The PDK used here is ASAP7 with modified .lib files: the timing, capacitance and power values were changed, while the .lef, .gds and wire RC files are unchanged. All results below are for the modified .lib, and differ from what the original PDK gives.

File: src/rtl/rc4_pkg.sv
// Shared definitions for the RC4 key-search controller and its decryption sub-core.
package rc4_pkg;

    localparam int unsigned KEY_W   = 24;
    localparam int unsigned MSG_LEN = 32;

    typedef enum logic [2:0] {
        IDLE,
        RST,
        LAUNCH,
        WAIT,
        CHECK,
        DONE
    } state_e;

endpackage

File: src/rtl/attempt_watchdog.sv
// Clearable saturating cycle counter; tc_o flags the TIMEOUT_CYCLES-th enabled cycle since clear.
module attempt_watchdog #(
    parameter int unsigned TIMEOUT_CYCLES = 16384
) (
    input  logic clk_i,
    input  logic rst_i,
    input  logic clr_i,
    input  logic en_i,
    output logic tc_o
);

    localparam int unsigned   CW   = $clog2(TIMEOUT_CYCLES + 1);
    localparam logic [CW-1:0] LAST = CW'(TIMEOUT_CYCLES - 1);

    logic [CW-1:0] cnt_q, cnt_d;

    assign tc_o = (cnt_q >= LAST);

    always_comb begin
        cnt_d = cnt_q;
        if (clr_i) begin
            cnt_d = '0;
        end else if (en_i && !tc_o) begin
            cnt_d = cnt_q + CW'(1);
        end
    end

    always_ff @(posedge clk_i) begin
        if (rst_i) begin
            cnt_q <= '0;
        end else begin
            cnt_q <= cnt_d;
        end
    end

endmodule

File: src/rtl/key_search_ctrl.sv
// Walks KEY_START..KEY_END in KEY_STEP strides, running one RC4 sub-core attempt per candidate
// and latching the first key the core reports as found.
module key_search_ctrl
    import rc4_pkg::*;
#(
    parameter logic [KEY_W-1:0] KEY_START      = 24'h000000,
    parameter logic [KEY_W-1:0] KEY_END        = 24'h3FFFFF,
    parameter logic [KEY_W-1:0] KEY_STEP       = 24'd1,
    parameter int unsigned      RESET_CYCLES   = 2,
    parameter int unsigned      TIMEOUT_CYCLES = 16384
) (
    input  logic             CLOCK_50,
    input  logic             reset,
    input  logic             go,
    input  logic             stop,
    output logic             core_reset,
    output logic             core_start,
    output logic [KEY_W-1:0] core_key,
    input  logic             core_start_done,
    input  logic             core_finish,
    input  logic             core_keyfound,
    output logic             busy,
    output logic             done,
    output logic             found,
    output logic [KEY_W-1:0] found_key,
    output logic             timeout_err,
    output logic [KEY_W-1:0] attempts
);

    localparam logic [3:0] RST_LAST = 4'(RESET_CYCLES - 1);

    state_e           state_q, state_d;
    logic             core_reset_q, core_reset_d;
    logic             core_start_q, core_start_d;
    logic [KEY_W-1:0] core_key_q, core_key_d;
    logic             busy_q, busy_d;
    logic             done_q, done_d;
    logic             found_q, found_d;
    logic [KEY_W-1:0] found_key_q, found_key_d;
    logic             timeout_err_q, timeout_err_d;
    logic [KEY_W-1:0] attempts_q, attempts_d;
    logic [3:0]       rst_cnt_q, rst_cnt_d;
    logic             keyfound_q, keyfound_d;

    logic             wd_clr, wd_en, wd_tc;
    logic             to_done;
    logic [KEY_W:0]   next_key;

    // Carry into bit KEY_W means the stride ran past the top of the key space.
    assign next_key = {1'b0, core_key_q} + {1'b0, KEY_STEP};

    attempt_watchdog #(
        .TIMEOUT_CYCLES(TIMEOUT_CYCLES)
    ) u_watchdog (
        .clk_i (CLOCK_50),
        .rst_i (reset),
        .clr_i (wd_clr),
        .en_i  (wd_en),
        .tc_o  (wd_tc)
    );

    always_comb begin
        state_d       = state_q;
        core_reset_d  = core_reset_q;
        core_start_d  = core_start_q;
        core_key_d    = core_key_q;
        busy_d        = busy_q;
        done_d        = done_q;
        found_d       = found_q;
        found_key_d   = found_key_q;
        timeout_err_d = timeout_err_q;
        attempts_d    = attempts_q;
        rst_cnt_d     = rst_cnt_q;
        keyfound_d    = keyfound_q;
        wd_clr        = 1'b0;
        wd_en         = 1'b0;
        to_done       = 1'b0;

        case (state_q)
            IDLE, DONE: begin
                if (go) begin
                    state_d       = RST;
                    core_key_d    = KEY_START;
                    attempts_d    = '0;
                    found_d       = 1'b0;
                    timeout_err_d = 1'b0;
                    done_d        = 1'b0;
                    busy_d        = 1'b1;
                    core_reset_d  = 1'b1;
                    rst_cnt_d     = '0;
                end
            end
            RST: begin
                if (stop) begin
                    to_done = 1'b1;
                end else if (rst_cnt_q == RST_LAST) begin
                    state_d      = LAUNCH;
                    core_reset_d = 1'b0;
                    core_start_d = 1'b1;
                    wd_clr       = 1'b1;
                end else begin
                    rst_cnt_d = rst_cnt_q + 4'd1;
                end
            end
            LAUNCH: begin
                wd_en = 1'b1;
                if (stop) begin
                    to_done = 1'b1;
                end else if (core_start_done) begin
                    state_d      = WAIT;
                    core_start_d = 1'b0;
                    wd_clr       = 1'b1;
                end else if (wd_tc) begin
                    timeout_err_d = 1'b1;
                    to_done       = 1'b1;
                end
            end
            WAIT: begin
                wd_en = 1'b1;
                if (stop) begin
                    to_done = 1'b1;
                end else if (core_finish) begin
                    state_d    = CHECK;
                    keyfound_d = core_keyfound;
                end else if (wd_tc) begin
                    timeout_err_d = 1'b1;
                    to_done       = 1'b1;
                end
            end
            CHECK: begin
                attempts_d = attempts_q + 24'd1;
                if (keyfound_q) begin
                    found_d     = 1'b1;
                    found_key_d = core_key_q;
                    to_done     = 1'b1;
                end else if (stop || (next_key > {1'b0, KEY_END})) begin
                    to_done = 1'b1;
                end else begin
                    state_d      = RST;
                    core_key_d   = next_key[KEY_W-1:0];
                    core_reset_d = 1'b1;
                    rst_cnt_d    = '0;
                end
            end
            default: begin
                to_done = 1'b1;
            end
        endcase

        if (to_done) begin
            state_d      = DONE;
            busy_d       = 1'b0;
            done_d       = 1'b1;
            core_reset_d = 1'b1;
            core_start_d = 1'b0;
        end
    end

    always_ff @(posedge CLOCK_50) begin
        if (reset) begin
            state_q       <= IDLE;
            core_reset_q  <= 1'b1;
            core_start_q  <= 1'b0;
            core_key_q    <= KEY_START;
            busy_q        <= 1'b0;
            done_q        <= 1'b0;
            found_q       <= 1'b0;
            found_key_q   <= '0;
            timeout_err_q <= 1'b0;
            attempts_q    <= '0;
            rst_cnt_q     <= '0;
            keyfound_q    <= 1'b0;
        end else begin
            state_q       <= state_d;
            core_reset_q  <= core_reset_d;
            core_start_q  <= core_start_d;
            core_key_q    <= core_key_d;
            busy_q        <= busy_d;
            done_q        <= done_d;
            found_q       <= found_d;
            found_key_q   <= found_key_d;
            timeout_err_q <= timeout_err_d;
            attempts_q    <= attempts_d;
            rst_cnt_q     <= rst_cnt_d;
            keyfound_q    <= keyfound_d;
        end
    end

    assign core_reset  = core_reset_q;
    assign core_start  = core_start_q;
    assign core_key    = core_key_q;
    assign busy        = busy_q;
    assign done        = done_q;
    assign found       = found_q;
    assign found_key   = found_key_q;
    assign timeout_err = timeout_err_q;
    assign attempts    = attempts_q;

endmodule

File: config.mk
export PLATFORM = asap7
export DESIGN_NAME = key_search_ctrl
export DESIGN_NICKNAME = d
export VERILOG_FILES = /design/src/rtl/rc4_pkg.sv /design/src/rtl/attempt_watchdog.sv /design/src/rtl/key_search_ctrl.sv
export SDC_FILE = /design/constraint.sdc
export NUM_CORES = 1
export LEC_CHECK = 0
export ABC_AREA = 1
export BC_NLDM_LIB_FILES = /design/modified/asap7sc7p5t_AO_RVT_FF_nldm_211120.lib /design/modified/asap7sc7p5t_INVBUF_RVT_FF_nldm_220122.lib /design/modified/asap7sc7p5t_OA_RVT_FF_nldm_211120.lib /design/modified/asap7sc7p5t_SIMPLE_RVT_FF_nldm_211120.lib /design/modified/asap7sc7p5t_SEQ_RVT_FF_nldm_220123.lib
export BUFFER_PORTS_ARGS = -buffer_cell BUFx4_ASAP7_75t_R
export CELL_PAD_IN_SITES_DETAIL_PLACEMENT = 1
export CELL_PAD_IN_SITES_GLOBAL_PLACEMENT = 1
export CORE_ASPECT_RATIO = 0.7
export CORE_UTILIZATION = 40
export CORNER = BC
export DETAILED_ROUTE_END_ITERATION = 16
export PLACE_DENSITY = 0.76
export SYNTH_ARGS = -nofsm -noshare
export SYNTH_HDL_FRONTEND = slang
export SYNTH_SLANG_ARGS = --single-unit
File: constraint.sdc
# times in ps, capacitances in fF
create_clock -name CLOCK_50 -period 480 [get_ports CLOCK_50]
set_input_delay 24 -clock CLOCK_50 [delete_from_list [all_inputs] [get_ports CLOCK_50]]
set_output_delay 24 -clock CLOCK_50 [all_outputs]
set_load 1 [all_outputs]
File: asap7_excerpts/config.mk
# Excerpt of asap7/config.mk
# The design's config.mk overrides what is set with ?=.
export DONT_USE_CELLS          = *x1p*_ASAP7* *xp*_ASAP7*
export DONT_USE_CELLS          += SDF* ICG*
export IO_PLACER_H             ?= M4
export IO_PLACER_V             ?= M5
export MIN_ROUTING_LAYER       ?= M2
export MIN_CLK_ROUTING_LAYER   ?= M4
export MAX_ROUTING_LAYER       ?= M7
File: asap7_excerpts/tech.lef
# Excerpt of asap7/lef/asap7_tech_1x_201209.lef
LAYER M2
  TYPE ROUTING ;
  DIRECTION HORIZONTAL ;
  WIDTH 0.018 ;
  PITCH 0.045 0.036 ;
END M2
LAYER M3
  TYPE ROUTING ;
  DIRECTION VERTICAL ;
  PITCH 0.036 ;
  WIDTH 0.018 ;
END M3
LAYER M4
  TYPE ROUTING ;
  DIRECTION HORIZONTAL ;
  PITCH 0.048 ;
  WIDTH 0.024 ;
END M4
LAYER M5
  TYPE ROUTING ;
  DIRECTION VERTICAL ;
  PITCH 0.048 ;
  WIDTH 0.024 ;
END M5
LAYER M6
  TYPE ROUTING ;
  DIRECTION HORIZONTAL ;
  PITCH 0.064 ;
  WIDTH 0.032 ;
END M6
LAYER M7
  TYPE ROUTING ;
  DIRECTION VERTICAL ;
  PITCH 0.064 ;
  WIDTH 0.032 ;
  TYPE ROUTING ;
  DIRECTION VERTICAL ;
END M7
# Excerpt of asap7/lef/asap7sc7p5t_28_R_1x_220121a.lef
SITE asap7sc7p5t
  CLASS CORE ;
  SIZE 0.054 BY 0.270 ;
END asap7sc7p5t
File: asap7_excerpts/setRC.tcl
# Excerpt of asap7/setRC.tcl
# kohm/um and fF/um, for estimates until the routed wires are extracted.
set_layer_rc -layer M2 -resistance 4.62311E-02 -capacitance 1.84542E-01
set_layer_rc -layer M3 -resistance 3.63251E-02 -capacitance 1.53955E-01
set_layer_rc -layer M4 -resistance 2.03083E-02 -capacitance 1.89434E-01
set_layer_rc -layer M5 -resistance 1.93005E-02 -capacitance 1.71593E-01
set_layer_rc -layer M6 -resistance 1.18619E-02 -capacitance 1.76146E-01
set_layer_rc -layer M7 -resistance 1.25311E-02 -capacitance 1.47030E-01
set_wire_rc -signal -resistance 3.23151E-02 -capacitance 1.73323E-01
set_wire_rc -clock -resistance 5.13971E-02 -capacitance 1.44549E-01
File: asap7_excerpts/modified/cells.lib
/* modified .lib (not the original values) */
/* An excerpt, not the whole library; the values are the modified ones that the flow read. It holds,
   for a selection of cell families, the type with the most total area after synthesis of run 1. It
   also covers part of the worst setup path after layout of run 1. Some of that path's arcs have
   their delay table, with only the index points near the path's slews and loads. Further tables are
   examples, with their first few index points only. All files have the units and conditions of the
   first. Other cells, attributes and tables are omitted. */
/* /design/modified/asap7sc7p5t_AO_RVT_FF_nldm_211120.lib (modified) */
library (asap7sc7p5t_AO_RVT_FF_nldm_211120) {
  delay_model : table_lookup;
  capacitive_load_unit (1,ff);
  leakage_power_unit : "1pW";
  time_unit : "1ps";
  voltage_unit : "1V";
  input_threshold_pct_fall : 50;
  input_threshold_pct_rise : 50;
  nom_voltage : 0.77;
  output_threshold_pct_fall : 50;
  output_threshold_pct_rise : 50;
  slew_lower_threshold_pct_fall : 10;
  slew_lower_threshold_pct_rise : 10;
  slew_upper_threshold_pct_fall : 90;
  slew_upper_threshold_pct_rise : 90;
  lu_table_template (delay_template_7x7_x1) {
    variable_1 : input_net_transition;
    variable_2 : total_output_net_capacitance;
  }
  cell (AO21x1_ASAP7_75t_R) {
    area : 0.08748;
    leakage_power () {
      value : 62.3315;
    }
    pin (Y) {
      direction : output;
      function : "(A1 * A2) + (B)";
      timing () {
        related_pin : "A1";
        timing_sense : positive_unate;
        timing_type : combinational;
        cell_rise (delay_template_7x7_x1) {
          index_1 ("5, 10");
          index_2 ("0.72, 1.44, 2.88");
          values ( \
            "23.0113, 27.2564, 34.86", \
            "24.6498, 28.9018, 36.4953" \
          );
        }
      }
    }
    pin (A1) {
      direction : input;
      capacitance : 0.75641;
      rise_capacitance : 0.75641;
      fall_capacitance : 0.746148;
    }
    pin (A2) {
      direction : input;
      capacitance : 0.773691;
      rise_capacitance : 0.773691;
      fall_capacitance : 0.773481;
    }
    pin (B) {
      direction : input;
      capacitance : 0.774045;
      rise_capacitance : 0.764718;
      fall_capacitance : 0.774045;
    }
  }
}
/* /design/modified/asap7sc7p5t_INVBUF_RVT_FF_nldm_220122.lib (modified) */
library (asap7sc7p5t_INVBUF_RVT_FF_nldm_211120) {
  lu_table_template (delay_template_7x7_x1) {
    variable_1 : input_net_transition;
    variable_2 : total_output_net_capacitance;
  }
  cell (BUFx2_ASAP7_75t_R) {
    area : 0.0729;
    leakage_power () {
      value : 81.7599;
    }
    pin (Y) {
      direction : output;
      function : "A";
    }
    pin (A) {
      direction : input;
      capacitance : 0.634746;
      rise_capacitance : 0.634746;
      fall_capacitance : 0.634377;
    }
  }
  cell (BUFx3_ASAP7_75t_R) {
    area : 0.08748;
    pin (Y) {
      direction : output;
      function : "A";
      timing () {
        related_pin : "A";
        timing_sense : positive_unate;
        timing_type : combinational;
        cell_fall (delay_template_7x7_x1) {
          index_1 ("40, 80");
          index_2 ("5.76, 11.52, 23.04");
          values ( \
            "41.3855, 49.1878, 63.6976", \
            "52.1441, 60.1293, 74.7508" \
          );
        }
      }
    }
    pin (A) {
      direction : input;
      capacitance : 0.762864;
      rise_capacitance : 0.762703;
      fall_capacitance : 0.762864;
    }
  }
  cell (INVx1_ASAP7_75t_R) {
    area : 0.04374;
    leakage_power () {
      value : 25.7668;
    }
    pin (Y) {
      direction : output;
      function : "!A";
      timing () {
        related_pin : "A";
        timing_sense : negative_unate;
        timing_type : combinational;
        cell_fall (delay_template_7x7_x1) {
          index_1 ("20, 40, 80");
          index_2 ("1.44, 2.88, 5.76");
          values ( \
            "10.8714, 15.364, 22.7366", \
            "13.9279, 20.0029, 29.1574", \
            "17.6818, 25.7025, 38.1208" \
          );
        }
      }
    }
    pin (A) {
      direction : input;
      capacitance : 0.861482;
      rise_capacitance : 0.861434;
      fall_capacitance : 0.861482;
    }
  }
}
/* /design/modified/asap7sc7p5t_OA_RVT_FF_nldm_211120.lib (modified) */
library (asap7sc7p5t_OA_RVT_FF_nldm_211120) {
  lu_table_template (delay_template_7x7_x1) {
    variable_1 : input_net_transition;
    variable_2 : total_output_net_capacitance;
  }
  power_lut_template (power_template_7x7_x1) {
    variable_1 : input_transition_time;
    variable_2 : total_output_net_capacitance;
  }
  cell (OAI21x1_ASAP7_75t_R) {
    area : 0.11664;
    leakage_power () {
      value : 61.355;
    }
    pin (Y) {
      direction : output;
      function : "(!A1 * !A2) + (!B)";
      timing () {
        related_pin : "A2";
        timing_sense : negative_unate;
        timing_type : combinational;
        cell_rise (delay_template_7x7_x1) {
          index_1 ("20, 40");
          index_2 ("5.76, 11.52, 23.04");
          values ( \
            "34.1041, 54.7225, 95.9258", \
            "40.5995, 61.2763, 102.531" \
          );
        }
      }
      internal_power () {
        related_pin : "B";
        when : "(!A1 * A2)";
        rise_power (power_template_7x7_x1) {
          index_1 ("5, 10, 20");
          index_2 ("0.72, 1.44");
          values ( \
            "0.349698, 0.35646", \
            "0.341597, 0.345677", \
            "0.341694, 0.34479" \
          );
        }
      }
    }
    pin (A1) {
      direction : input;
      capacitance : 1.02854;
      rise_capacitance : 1.02854;
      fall_capacitance : 1.01668;
    }
    pin (A2) {
      direction : input;
      capacitance : 0.895504;
      rise_capacitance : 0.894416;
      fall_capacitance : 0.895504;
    }
    pin (B) {
      direction : input;
      capacitance : 1.14448;
      rise_capacitance : 1.14396;
      fall_capacitance : 1.14448;
    }
  }
}
/* /design/modified/asap7sc7p5t_SIMPLE_RVT_FF_nldm_211120.lib (modified) */
library (asap7sc7p5t_SIMPLE_RVT_FF_nldm_250407) {
  lu_table_template (delay_template_7x7) {
    variable_1 : input_net_transition;
    variable_2 : total_output_net_capacitance;
  }
  power_lut_template (power_template_7x7) {
    variable_1 : input_transition_time;
    variable_2 : total_output_net_capacitance;
  }
  cell (AND3x1_ASAP7_75t_R) {
    area : 0.08748;
    cell_leakage_power : 54.1651;
    leakage_power () {
      value : 54.1651;
    }
    pin (Y) {
      direction : output;
      function : "(A * B * C)";
      timing () {
        related_pin : "A";
        timing_sense : positive_unate;
        timing_type : combinational;
        cell_rise (delay_template_7x7) {
          index_1 ("5, 10");
          index_2 ("0.72, 1.44, 2.88");
          values ( \
            "29.6636, 34.4847, 42.7171", \
            "32.0285, 36.8228, 45.0423" \
          );
        }
      }
    }
    pin (A) {
      direction : input;
      capacitance : 0.561857;
      rise_capacitance : 0.561083;
      fall_capacitance : 0.561857;
    }
    pin (B) {
      direction : input;
      capacitance : 0.526704;
      rise_capacitance : 0.526704;
      fall_capacitance : 0.517097;
    }
    pin (C) {
      direction : input;
      capacitance : 0.555059;
      rise_capacitance : 0.555059;
      fall_capacitance : 0.544791;
    }
  }
  cell (NAND2x1_ASAP7_75t_R) {
    area : 0.08748;
    cell_leakage_power : 37.2416;
    leakage_power () {
      value : 37.2416;
    }
    pin (Y) {
      direction : output;
      function : "(!A) + (!B)";
      internal_power () {
        related_pin : "B";
        rise_power (power_template_7x7) {
          index_1 ("5, 10, 20");
          index_2 ("0.72, 1.44");
          values ( \
            "0.287481, 0.31431", \
            "0.2622, 0.285476", \
            "0.253262, 0.267187" \
          );
        }
      }
    }
    pin (A) {
      direction : input;
      capacitance : 0.906343;
      rise_capacitance : 0.906343;
      fall_capacitance : 0.87806;
    }
    pin (B) {
      direction : input;
      capacitance : 0.907662;
      rise_capacitance : 0.90631;
      fall_capacitance : 0.907662;
    }
  }
  cell (NAND3x1_ASAP7_75t_R) {
    area : 0.16038;
    pin (Y) {
      direction : output;
      function : "(!A) + (!B) + (!C)";
      timing () {
        related_pin : "A";
        timing_sense : negative_unate;
        timing_type : combinational;
        cell_fall (delay_template_7x7) {
          index_1 ("20, 40");
          index_2 ("0.72, 1.44, 2.88");
          values ( \
            "12.0012, 15.5235, 21.2518", \
            "14.1432, 18.8068, 26.3797" \
          );
        }
      }
    }
    pin (A) {
      direction : input;
      capacitance : 1.19337;
      rise_capacitance : 1.18967;
      fall_capacitance : 1.19337;
    }
    pin (B) {
      direction : input;
      capacitance : 1.16085;
      rise_capacitance : 1.16085;
      fall_capacitance : 1.12315;
    }
    pin (C) {
      direction : input;
      capacitance : 1.12006;
      rise_capacitance : 1.12006;
      fall_capacitance : 1.07832;
    }
  }
  cell (NOR2x1_ASAP7_75t_R) {
    area : 0.08748;
    cell_leakage_power : 47.7078;
    leakage_power () {
      value : 47.7078;
    }
    pin (Y) {
      direction : output;
      function : "(!A * !B)";
    }
    pin (A) {
      direction : input;
      capacitance : 1.27464;
      rise_capacitance : 1.23172;
      fall_capacitance : 1.27464;
    }
    pin (B) {
      direction : input;
      capacitance : 1.2919;
      rise_capacitance : 1.2919;
      fall_capacitance : 1.28961;
    }
  }
  cell (NOR2x2_ASAP7_75t_R) {
    area : 0.1458;
    pin (Y) {
      direction : output;
      function : "(!A * !B)";
      timing () {
        related_pin : "A";
        timing_sense : negative_unate;
        timing_type : combinational;
        cell_fall (delay_template_7x7) {
          index_1 ("40, 80");
          index_2 ("2.88, 5.76, 11.52");
          values ( \
            "22.6915, 29.4667, 40.4873", \
            "29.4998, 38.4152, 52.8675" \
          );
        }
      }
    }
    pin (A) {
      direction : input;
      capacitance : 2.46672;
      rise_capacitance : 2.38537;
      fall_capacitance : 2.46672;
    }
    pin (B) {
      direction : input;
      capacitance : 2.6051;
      rise_capacitance : 2.6051;
      fall_capacitance : 2.60016;
    }
  }
  cell (OR4x1_ASAP7_75t_R) {
    area : 0.10206;
    cell_leakage_power : 54.6321;
    leakage_power () {
      value : 54.6321;
    }
    pin (Y) {
      direction : output;
      function : "(A) + (B) + (C) + (D)";
      timing () {
        related_pin : "A";
        timing_sense : positive_unate;
        timing_type : combinational;
        cell_rise (delay_template_7x7) {
          index_1 ("5, 10");
          index_2 ("0.72, 1.44");
          values ( \
            "13.996, 16.8859", \
            "15.9958, 18.8891" \
          );
        }
      }
    }
    pin (A) {
      direction : input;
      capacitance : 0.545252;
      rise_capacitance : 0.545252;
      fall_capacitance : 0.543965;
    }
    pin (B) {
      direction : input;
      capacitance : 0.509325;
      rise_capacitance : 0.49978;
      fall_capacitance : 0.509325;
    }
    pin (C) {
      direction : input;
      capacitance : 0.508237;
      rise_capacitance : 0.497723;
      fall_capacitance : 0.508237;
    }
    pin (D) {
      direction : input;
      capacitance : 0.523268;
      rise_capacitance : 0.511836;
      fall_capacitance : 0.523268;
    }
  }
  cell (XOR2x2_ASAP7_75t_R) {
    area : 0.16038;
    cell_leakage_power : 89.9004;
    leakage_power () {
      value : 89.9004;
    }
    pin (Y) {
      direction : output;
      function : "(A * !B) + (!A * B)";
      timing () {
        related_pin : "A";
        timing_sense : non_unate;
        timing_type : combinational;
        cell_rise (delay_template_7x7) {
          index_1 ("5, 10, 20");
          index_2 ("1.44, 2.88");
          values ( \
            "25.3486, 28.1855", \
            "26.9587, 29.8002", \
            "29.7591, 32.6029" \
          );
        }
      }
    }
    pin (A) {
      direction : input;
      capacitance : 1.04562;
      rise_capacitance : 0.964655;
      fall_capacitance : 1.04562;
    }
    pin (B) {
      direction : input;
      capacitance : 1.13583;
      rise_capacitance : 1.13583;
      fall_capacitance : 1.12896;
    }
  }
}
/* /design/modified/asap7sc7p5t_SEQ_RVT_FF_nldm_220123.lib (modified) */
library (asap7sc7p5t_SEQ_RVT_FF_nldm_220123) {
  lu_table_template (delay_template_7x7) {
    variable_1 : input_net_transition;
    variable_2 : total_output_net_capacitance;
  }
  power_lut_template (passive_power_template_7x1) {
    variable_1 : input_transition_time;
  }
  cell (DFFHQNx1_ASAP7_75t_R) {
    area : 0.2916;
    leakage_power () {
      value : 137.135;
    }
    pin (QN) {
      direction : output;
      function : "IQN";
      timing () {
        related_pin : "CLK";
        timing_sense : non_unate;
        timing_type : rising_edge;
        cell_rise (delay_template_7x7) {
          index_1 ("40, 80, 160");
          index_2 ("2.88, 5.76");
          values ( \
            "72.5482, 85.6767", \
            "79.4959, 92.6264", \
            "88.5118, 101.656" \
          );
        }
      }
    }
    pin (CLK) {
      direction : input;
      capacitance : 0.605532;
      rise_capacitance : 0.600241;
      fall_capacitance : 0.605532;
      internal_power () {
        when : "(!D * !QN)";
        fall_power (passive_power_template_7x1) {
          index_1 ("5, 10, 20");
          values ( \
            "0.839429, 0.832653, 0.826622" \
          );
        }
      }
    }
    pin (D) {
      direction : input;
      capacitance : 0.720766;
      rise_capacitance : 0.720766;
      fall_capacitance : 0.718337;
    }
    ff (IQN,IQNN) {
      clocked_on : "CLK";
      next_state : "!D";
    }
  }
}
(results with the modified .lib)
[The excerpt's cells in the synthesized netlist of run 1]
Instances and area
  DFFHQNx1: count 101, area 29.452 um^2
  NAND2x1: count 127, area 11.110 um^2
  OAI21x1: count 84, area 9.798 um^2
  INVx1: count 202, area 8.835 um^2
  NOR2x1: count 85, area 7.436 um^2
  XOR2x2: count 21, area 3.368 um^2
  BUFx2: count 44, area 3.208 um^2
  OR4x1: count 20, area 2.041 um^2
  AND3x1: count 22, area 1.925 um^2
  NAND3x1: count 12, area 1.925 um^2
  AO21x1: count 17, area 1.487 um^2
  NOR2x2: count 7, area 1.021 um^2
  BUFx3: count 7, area 0.612 um^2
  types not in the excerpt (18): count 102, area 12.116 um^2
  total: count 851, area 94.333 um^2

[Cell delays on the worst setup path of the routed design of run 1]
With extracted wires. A load is pins plus wire; the timer also models wire resistance, so a delay can differ from the table's value at that load.
Launch
  path kind: reg-to-reg
  clock arrival at the launching flip-flop: 87.5 ps
Arc by arc
  DFFHQNx1: timing arc CLK -> QN, edges rise -> rise, input wire delay 0.0 ps, input transition 40.7 ps, load 4.68 fF, arc delay 80.7 ps, arrival at the output 168.3 ps
  NOR2x1: timing arc B -> Y, edges rise -> fall, input wire delay 0.3 ps, input transition 53.7 ps, load 3.88 fF, arc delay 33.9 ps, arrival at the output 202.5 ps
  NAND2x1: timing arc B -> Y, edges fall -> rise, input wire delay 0.5 ps, input transition 43.6 ps, load 3.61 fF, arc delay 39.6 ps, arrival at the output 242.6 ps
  NOR2x2: timing arc A -> Y, edges rise -> fall, input wire delay 0.6 ps, input transition 49.7 ps, load 4.33 fF, arc delay 27.8 ps, arrival at the output 271.0 ps
  NAND3x1: timing arc C -> Y, edges fall -> rise, input wire delay 0.7 ps, input transition 32.6 ps, load 1.29 fF, arc delay 32.7 ps, arrival at the output 304.4 ps
  NAND3x1: timing arc A -> Y, edges rise -> fall, input wire delay 0.1 ps, input transition 34.3 ps, load 1.59 fF, arc delay 18.6 ps, arrival at the output 323.0 ps
  OAI21x1: timing arc A2 -> Y, edges fall -> rise, input wire delay 0.2 ps, input transition 29.0 ps, load 8.09 fF, arc delay 45.2 ps, arrival at the output 368.4 ps
  NAND3x2: timing arc A -> Y, edges rise -> fall, input wire delay 0.4 ps, input transition 76.9 ps, load 7.89 fF, arc delay 37.7 ps, arrival at the output 406.4 ps
  BUFx3: timing arc A -> Y, edges fall -> fall, input wire delay 0.3 ps, input transition 57.1 ps, load 20.26 fF, arc delay 63.5 ps, arrival at the output 470.3 ps
  NAND2x1: timing arc B -> Y, edges fall -> rise, input wire delay 1.2 ps, input transition 63.6 ps, load 0.94 fF, arc delay 27.0 ps, arrival at the output 498.5 ps
  INVx1: timing arc A -> Y, edges rise -> fall, input wire delay 0.1 ps, input transition 32.8 ps, load 2.58 fF, arc delay 17.1 ps, arrival at the output 515.6 ps
  NOR2x2: timing arc A -> Y, edges fall -> rise, input wire delay 0.2 ps, input transition 22.0 ps, load 0.76 fF, arc delay 11.6 ps, arrival at the output 527.5 ps
At the end point
  data arrival time: 527.5 ps
  data required time: 552.0 ps
  setup slack: 24.5 ps

(results with the modified .lib)
==> qor.txt, run 1 <==
status = complete, no violations
WL M4 = 120 µm
final setup vio count = 0
post-synth top area share = 31.2%
Setup WS post-layout = 24.5 ps
Die Y = 14.8 µm
Worst Setup Slack post-DPL = 36.9 ps
Tmin final = 456 ps
core area = 232 µm²
share of cells above drive strength 1 = 23.5%
M2 Wirelength = 918 µm
family with the most delay on the worst path = simple AND/OR/NAND/NOR gates
CP cell instances = NOR2x1 -> NAND2x1 -> NOR2x2 -> NAND3x1 -> NAND3x1 -> OAI21x1 -> NAND3x2 -> BUFx3 -> NAND2x1 -> INVx1 -> NOR2x2
Seq/Total Area, Yosys = 31.2%
Worst Path Buf+Inv = 2
Hold Fails Final Rpt = 0
post-synth top area cell = DFFHQNx1
syn nets = 858
std cell rows = 47
Slowest-stage cell, CP = DFFHQNx1
first-pass GRT wire length = 3.08 mm
H-tree depth = 3
Slowest Stage Delay on Critical Path = 81 ps
Synth top cells by count = 202 x INVx1, 127 x NAND2x1, 101 x DFFHQNx1
Yosys cell types = 31
cell area after synthesis = 94.3 µm²
crit share post-route = 94.9%
Initial Util = 40.6%
Mapped Cells = 851
PortBufs = 84
number of clock sinks = 101
CTS tree = built
Final Skew = 7.71 ps
GP Congestion = 0.536
Synth area leaders = DFFHQNx1 31%, NAND2x1 12%, OAI21x1 10%
Max Cap Viol = 0
vias in the first global route = 6170
die width = 20.4 µm
detailed-route wire length per cell = 1.90 µm
clock tree buffer depth = 2
top-count cell post-synth = INVx1
worst path required time = 552 ps
FFs w/ async S/R, synth = 0%
Area Overhead vs Synth = 9.52%
vias = 6433
maximum clock frequency = 2.20 GHz
I/O pins = 85
Main synth FF type = DFFHQNx1
Detailed Route WL = 1.90 mm
Worst setup SP type = register
R2R cell count = 11
Diodes inserted = 0
LEAKAGE = 51.5 nW
router iterations before antenna repair = 3
starting DRC count in detailed routing = 81
largest net degree at the start of global routing = 64
CTS root buffer = BUFx4
Vias/cell = 6.43
Worst VDD drop = 2.84 mV
hold depth = 4
M3 wire len = 821 µm
post-CTS setup buffer count = 0
full die area = 302 µm²
unrepaired setup endpoints after global routing = false
Total GRT Usage = 7.85%
Post-route DRC = 0
Least-Margin Pin Slew = 238 ps
nets = 908
max_slew headroom = 25.5%
hold crit path type = in -> reg
Setup crit end kind = register
Clk Latency, worst-skew pair = 89 ps
Synth Area per Inst = 0.111 µm²
dpl hpwl = 1.44 mm
CTS resizes = 0
max-slew violation count = 0
pwr dens = 10100 mW/mm²
synth warn = 1
stages on the worst setup path = 11
TritonCTS Buffers = 9
Reg clk slew, reported paths = 41 ps
ANT nets after route = 0
GRT overflow = 0
critical path class = reg -> reg
WP data arrival = 528 ps
flops & latches, synth = 101
Final TNS setup = 0 ps
critical path peak fanout = 14
==> placed cells by master (no fill, tap or decap), types with 3 or more instances in the layout <==
master | synthesis | layout
OAI21x1 | 84 | 84
AOI21x1 | 3 | 3
AO21x1 | 17 | 17
NAND2x2 | 9 | 9
INVx3 | 0 | 4
NAND2x1 | 127 | 127
OR5x1 | 5 | 5
OR4x1 | 20 | 20
BUFx2 | 44 | 6
BUFx4 | 0 | 93
AND3x1 | 22 | 22
XOR2x2 | 21 | 21
NOR3x1 | 9 | 9
NOR2x1 | 85 | 84
INVx1 | 202 | 201
NAND3x1 | 12 | 12
DFFHQNx1 | 101 | 101
OR2x2 | 4 | 4
OA211x2 | 29 | 29
BUFx3 | 7 | 10
NOR2x2 | 7 | 8
INVx2 | 13 | 15
AND2x2 | 3 | 3
OA21x2 | 5 | 5
==> repair_timing <==
item / CTS / global route
hold buffers: 6 / 0
hold endpoints to repair: 9 / 0
setup endpoints to repair: 0 / 0
==> power by group <==
part           total, mW  internal (mW)  switching [mW]
sequential         0.457          0.419          0.0374
combinational      0.422          0.129           0.293
clock              0.167         0.0388           0.129
total               1.05          0.587           0.459
==> worst min-delay path: cells and delay by family <==
| kind | cells | cell delay [ps] |
|---|---|---|
| buf+inv | 3 | 67 |
| compound gates | 1 | 30 |
==> stage by stage <==
| stage | instance area [µm²] | hold WS [ps] | util, % | std cells | power, mW |
|---|---|---|---|---|---|
| global placement | 101 | 57.7 | 43.7 | 978 | 0.893 |
| floorplan | 94.3 | 56.2 | - | 851 | 0.837 |
| detailed placement | 101 | 58.0 | 43.7 | 978 | 0.895 |
| finish | 103 | 15.0 | 44.5 | 1000 | 1.05 |
| CTS | 103 | 11.7 | 44.5 | 1000 | 1.05 |
| global route | 103 | 8.39 | 44.5 | 1000 | 1.09 |
==> sequential cells by signal, summed over array words and instances, names as in the netlist, 3 cells and up <==
signal / cells
attempts: 24
state_q: 3
u_watchdog.cnt_q: 15
rst_cnt_q: 4
core_key: 24
found_key: 24
==> layer usage <==
layer | vias to the layer above | share of wire (%) | track usage [%]
M6 | 0 | 0 | 0
M3 | 215 | 43 | 14.0
M7 | - | 0 | 0
M5 | 0 | 2.2 | 1.69
M4 | 54 | 6.3 | 2.58
M1 | 2661 | - | -
M2 | 3503 | 48 | 20.2
==> cell type report <==
cell class,instances,area [µm²]
clock buffer,10,1.04
tap,94,2.74
sequential,101,29.5
clock inverter,6,0.437
multi-input combinational,473,50.0
timing repair buffer,101,10.0
inverter,215,9.61
fill,1601,129
==> logic make-up (layout without fill, tap and decap cells) <==
kind of cell | count (synthesis) | in the layout | synth area share, %
simple gates | 309 | 309 | 32.2
xor+xnor | 21 | 21 | 3.57
buf+inv | 277 | 332 | 15.8
compound gates | 143 | 143 | 17.2
flops | 101 | 101 | 31.2
==> final timing paths <==
path / start / end / slack (ps)
setup / recovery: core_key[1] / core_key[20] / 24
hold / removal: core_keyfound / keyfound_q / 15
setup reg to reg: core_key[1] / core_key[20] / 24
hold reg to reg: u_watchdog.cnt_q[14] / u_watchdog.cnt_q[14] / 63
Note: power is estimated with default switching activity, not from simulation.
==> run 2, diff against run 1 <==
ABC_AREA = unset   (was 1)
CORE_ASPECT_RATIO = 1.1   (was 0.7)
(results with the modified .lib)
==> qor.txt, run 2 <==
status = complete, no violations
FFs w/ async S/R, synth = 0% (unchanged)
detailed-route wire length per cell = 2.02 µm (+6.5%)
commonest non-fill, non-tap cell in the layout = INVx1
share of cells above drive strength 1 = 32.2% (+8.7 points)
worst hold slack = 7.27 ps (-7.70 ps)
Reg clk slew, reported paths = 37 ps (-4 ps)
Worst setup SP type = register
Die Y = 16.4 µm (+10%)
Final TNS setup = 0 ps (unchanged)
post-synth top area cell = DFFHQNx1
largest family of logic cells by synthesized area = simple AND/OR/NAND/NOR gates
worst r2r src = core_key[3]
adder and majority cell fraction of the synthesized area = 0.174% (+0.17 points)
max_slew headroom = 35.3% (+9.8 points)
worst path required time = 548 ps (-4 ps)
XOR/XNOR Fraction of Synth Area = 3.83% (+0.26 points)
Total GRT Usage = 7.86% (+0.011 points)
R2R cell count = 7 (-4)
LEAKAGE = 47.4 nW (-8.0%)
internal reg-to-reg setup slack = 21 ps (-4 ps)
ANT nets after route = 0 (unchanged)
post-synth top area share = 39.1% (+7.9 points)
I/O pins = 85 (unchanged)
hold crit path type = in -> reg
maximum clock frequency = 2.18 GHz (-0.79%)
die width = 15.1 µm (-26%)
hold path endpoint = timeout_err
pwr dens = 9120 mW/mm² (-9.9%)
max-slew violation count = 0 (unchanged)
H-tree depth = 3 (unchanged)
vias in the first global route = 5460 (-12%)
number of clock sinks = 101 (unchanged)
Vias/cell = 7.03 (+9.3%)
critical path peak fanout = 15 (+1)
largest net degree at the start of global routing = 43 (-33%)
PortBufs = 84 (unchanged)
Compound-Gate Fraction of Synth Area = 20.1% (+2.9 points)
Main synth FF type = DFFHQNx1
CTS root buffer = BUFx4
Yosys cell types = 35 (+13%)
flops & latches, synth = 101 (unchanged)
syn nets = 627 (-27%)
Max Cap Viol = 0 (unchanged)
Setup crit end kind = register
Detailed Route WL = 1.58 mm (-17%)
Synth Area per Inst = 0.122 µm² (+9.7%)
simple-gate share of the synthesized area = 24.4% (-7.8 points)
Area Overhead vs Synth = 13.6%
full die area = 247 µm² (-18%)
Mapped Cells = 620 (-27%)
Worst VDD drop = 2.14 mV (-25%)
clock tree buffer depth = 2 (unchanged)
vias = 5475 (-15%)
worst flop-to-flop path endpoint = core_key[4]
Synth area leaders = DFFHQNx1 39%, INVx1 6.2%, AO21x1 5.9%
synth warn = 1 (unchanged)
Least-Margin Pin Slew = 207 ps (-31.4 ps)
final setup vio count = 0 (unchanged)
nets = 675 (-26%)
worst hold start = stop
crit share post-route = 95.7% (+0.76 points)
CTS tree = built
dpl hpwl = 1.16 mm (-19%)
unrepaired setup endpoints after global routing = false
Initial Util = 40.5% (-0.14 points)
top-count cell post-synth = INVx1
GRT overflow = 0 (unchanged)
GP Congestion = 0.545 (+1.7%)
core area = 186 µm² (-20%)
router iterations before antenna repair = 4 (+1)
starting DRC count in detailed routing = 143 (+77%)
Post-route DRC = 0 (unchanged)
Synth top cells by count = 107 x INVx1, 101 x DFFHQNx1, 54 x BUFx2
Layout Utilization = 46.0% (+1.5 points)
Seq/Total Area, Yosys = 39.1% (+7.9 points)
Hold Fails Final Rpt = 0 (unchanged)
commonest non-fill, non-tap cells in the layout = 107 x INVx1, 101 x DFFHQNx1, 93 x BUFx4, 50 x AO21x1, 39 x AND3x1
Clk Latency, worst-skew pair = 86 ps (-3 ps)
hold depth = 4 (unchanged)
first-pass GRT wire length = 2.55 mm (-17%)
cell area after synthesis = 75.4 µm² (-20%)
total power = 0.781 mW (-25%)
WP data arrival = 527 ps (about the same)
Final Skew = 6.49 ps (-1.22 ps)
Tmin final = 459 ps (+3.65 ps)
TritonCTS Buffers = 9 (unchanged)
critical path class = reg -> reg
std cell rows = 53 (+13%)
Diodes inserted = 0 (unchanged)
## run 2: how the worst max path moves through the flow
| stage | startpoint | endpoint | slack (ps) | cells past startpoint |
|---|---|---|---|---|
| floorplan | core_key[0] | core_key[13] | 47 | 10 |
| global placement | core_key[3] | core_key[2] | 14 | 6 |
| detailed placement | core_key[3] | core_key[2] | 2 | 6 |
| CTS | core_key[3] | core_key[2] | 4 | 6 |
| global route | core_key[3] | core_key[5] | 7 | 7 |
| finish | core_key[3] | core_key[4] | 21 | 7 |
## run 2: layer usage
layer / GRT usage (%) / vias up / routed length (µm)
M1: - / 2183 / -
M2: 16.9 / 3033 / 640
M3: 17.0 / 194 / 813
M4: 1.69 / 63 / 71
M5: 2.50 / 2 / 52
M6: 0 / 0 / 0
M7: 0 / - / 0
## run 2: cell families (layout without fill, tap and decap cells)
kind of cell | Yosys count | count (layout)
flops | 101 | 101
fa+ha+maj | 1 | 1
simple gates | 195 | 195
buf+inv | 168 | 221
xor+xnor | 18 | 18
compound gates | 137 | 137
## run 2: per-stage QoR
stage               instances  worst slack, ps  cell area, µm²
finish                    779             20.8            85.6
global route              779             6.59            85.6
CTS                       777             3.74            85.3
detailed placement        758             1.73            83.3
global placement          758             14.2            83.3
floorplan                 620             46.5            75.4
## run 2: repair_timing
action / 4_1_cts / 5_1_grt
endpoints found under the hold margin: 2 / 0
setup buffers: 0 / 2
resized for setup: 0 / 1
hold buffers: 3 / 0
setup endpoints to repair: 0 / 9
## run 2: power by group
| group | switching [mW] | total (mW) | internal (mW) | leakage [nW] |
|---|---|---|---|---|
| combinational | 0.121 | 0.207 | 0.0857 | 30.9 |
| clock | 0.121 | 0.179 | 0.0583 | 1.35 |
| sequential | 0.0118 | 0.395 | 0.383 | 15.1 |
| total | 0.254 | 0.781 | 0.527 | 47.4 |
## run 2: critical path, stage by stage (launching register included)
cell and delay, ps:
DFFHQNx1 78, OR5x1 69, OR5x1 72, OR3x1 64
AOI21x1 47, BUFx6f 43, AO21x1 29, AO32x1 35
## run 2: cell type report
cell class | instances | area, µm²
fill | 1212 | 101
inverter | 107 | 4.68
clock buffer | 13 | 1.66
multi-input combinational | 351 | 36.6
timing repair buffer | 98 | 9.93
sequential | 101 | 29.5
tap | 106 | 3.09
clock inverter | 3 | 0.175
==> run 3, diff against run 2 <==
SYNTH_HIERARCHICAL = 1   (was unset)
SYNTH_MINIMUM_KEEP_SIZE = 0   (was unset)
(results with the modified .lib)
==> qor.txt, run 3 <==
Reg clk slew, reported paths = 39 ps (+2 ps)
worst r2r src = core_key[0]
Worst VDD drop = 1.96 mV (-8.3%)
internal reg-to-reg setup slack = 38 ps (+17 ps)
worst flop-to-flop path endpoint = core_key[8]
Area Overhead vs Synth = 11.1%
Final TNS setup = 0 ps (unchanged)
H-tree depth = 3 (unchanged)
Worst setup SP type = register
TritonCTS Buffers = 9 (unchanged)
post-synth top area share = 37.9% (-1.2 points)
largest net degree at the start of global routing = 28 (-35%)
WP data arrival = 513 ps (-14 ps)
cts hold-fix bufs = 1 (-2)
hold crit path type = in -> reg
share of cells above drive strength 1 = 31.5% (-0.78 points)
starting DRC count in detailed routing = 133 (-7.0%)
critical path class = reg -> reg
total power = 0.713 mW (-8.6%)
final setup vio count = 0 (unchanged)
status = complete, no violations
Setup crit end kind = register
Hold Fails Final Rpt = 0 (unchanged)
Tmin final = 442 ps (-17.1 ps)
dpl hpwl = 1.25 mm (+7.9%)
ANT nets after route = 0 (unchanged)
vias = 5721 (+4.5%)
hold path endpoint = timeout_err
maximum clock frequency = 2.26 GHz (+3.9%)
Clk Latency, worst-skew pair = 86 ps (about the same)
router iterations before antenna repair = 3 (-1)
Total GRT Usage = 7.95% (+0.089 points)
cell area after synthesis = 77.7 µm² (+3.2%)
M3 wire len = 869 µm (+6.9%)
synth warn = 33 (+32)
worst hold start = reset
syn nets = 645 (+2.9%)
WL M4 = 115 µm (+62%)
CTS tree = built
Filler Cells Inserted = 1276 (+5.3%)
commonest non-fill, non-tap cells in the layout = 103 x INVx1, 101 x DFFHQNx1, 93 x BUFx4, 39 x OA211x2, 35 x AO21x1
Detailed Route WL = 1.67 mm (+6.1%)
Initial Util = 41.1% (+0.59 points)
number of clock sinks = 101 (unchanged)
detailed-route wire length per cell = 2.14 µm (+5.5%)
GP Congestion = 0.538 (-1.2%)
R2R cell count = 7 (unchanged)
DR top layer = M5
Synth Area per Inst = 0.122 µm² (+0.24%)
hold depth = 3 (-1)
core area = 189 µm² (+1.7%)
std cell rows = 53 (unchanged)
FFs w/ async S/R, synth = 0% (unchanged)
Mapped Cells = 638 (+2.9%)
Synth top cells by count = 103 x INVx1, 101 x DFFHQNx1, 58 x BUFx2
clock tree buffer depth = 2 (unchanged)
Diodes inserted = 0 (unchanged)
Vias/cell = 7.31 (+4.0%)
nets = 679 (+0.59%)
crit share post-route = 92.1% (-3.6 points)
worst path required time = 551 ps (+3 ps)
Main synth FF type = DFFHQNx1
GRT overflow = 0 (unchanged)
commonest non-fill, non-tap cell in the layout = INVx1
max_slew headroom = 58.8% (+23 points)
Final Skew = 6.69 ps (+0.201 ps)
pwr dens = 8260 mW/mm² (-9.4%)
I/O pins = 85 (unchanged)
Post-route DRC = 0 (unchanged)
PortBufs = 84 (unchanged)
M2 Wirelength = 642 µm (+0.31%)
Seq/Total Area, Yosys = 37.9% (-1.2 points)
top-count cell post-synth = INVx1
post-CTS setup buffer count = 0 (unchanged)
vias in the first global route = 5564 (+1.9%)
flops & latches, synth = 101 (unchanged)
unrepaired setup endpoints after global routing = false
Synth area leaders = DFFHQNx1 38%, OA211x2 5.9%, INVx1 5.8%
CTS resizes = 0 (unchanged)
die width = 15.3 µm (+1.4%)
full die area = 254 µm² (+2.7%)
Die Y = 16.6 µm (+1.4%)
post-synth top area cell = DFFHQNx1
CTS root buffer = BUFx4
Yosys cell types = 36 (+2.9%)
LEAKAGE = 47.0 nW (-0.86%)
critical path peak fanout = 20 (+5)
first-pass GRT wire length = 2.68 mm (+5.1%)
Least-Margin Pin Slew = 132 ps (-75.0 ps)
Max Cap Viol = 0 (unchanged)
max-slew violation count = 0 (unchanged)
-- run 3: report_power, final --
| group | leakage [nW] | internal, mW | total, mW | switching [mW] |
|---|---|---|---|---|
| combinational | 30.6 | 0.0563 | 0.149 | 0.0923 |
| sequential | 15.1 | 0.378 | 0.386 | 0.00864 |
| clock | 1.27 | 0.0528 | 0.178 | 0.126 |
| total | 47.0 | 0.487 | 0.713 | 0.227 |
-- run 3: area by class of cell --
| type | instances | area [µm²] | share of cell area (%) |
|---|---|---|---|
| multi-input cells | 364 | 38.0 | 44.0 |
| clock buffers | 10 | 1.36 | 1.57 |
| well taps | 106 | 3.09 | 3.58 |
| repair buffers | 93 | 9.52 | 11.0 |
| inverters | 103 | 4.51 | 5.22 |
| clock inverters | 6 | 0.394 | 0.456 |
| flip-flops and latches | 101 | 29.5 | 34.1 |
-- run 3: worst max-delay path by stage --
stage	endpoint	from
floorplan	core_key[20]	core_key[0]
global placement	core_key[13]	core_key[0]
detailed placement	core_key[13]	core_key[0]
CTS	core_key[8]	core_key[0]
global route	core_key[8]	core_key[0]
finish	core_key[8]	core_key[0]
-- run 3: logic make-up (layout without fill, tap and decap cells) --
logic type | Yosys count | after routing | share of synthesized area, %
buffers and inverters | 173 | 212 | 13.2
AO/OA/AOI/OAI | 152 | 152 | 22.1
adder cells (fa/ha/maj) | 2 | 2 | 0.338
flip-flops | 101 | 101 | 37.9
AND/OR/NAND/NOR | 203 | 203 | 25.1
XOR/XNOR | 7 | 7 | 1.44
-- run 3: worst max-delay path, stage by stage (launching register included) --
cell	delay [ps]
DFFHQNx1	86
OR5x1	73
OR2x2	46
OR5x1	61
NAND3x1	32
BUFx3	50
NAND2x1	37
AOI22x1	38
-- run 3: metal layers --
metal,vias to the layer above,track usage [%]
M2,3155,17.0
M3,264,17.0
M4,57,2.37
M1,2245,-
M6,0,0
M5,0,2.06
M7,-,0
-- run 3: per-stage QoR --
stage	cell area (µm²)	setup WS, ps	utilization, %	instances	hold WS [ps]
2_1_floorplan	77.7	53.2	-	638	51.9
3_3_place_gp	84.5	55.6	44.7	766	57.4
3_5_place_dp	84.5	52.8	44.7	766	59.4
4_1_cts	86.4	42.2	45.6	783	4.45
5_1_grt	86.4	24.5	45.6	783	3.04
6_report	86.4	37.9	45.6	783	5.87
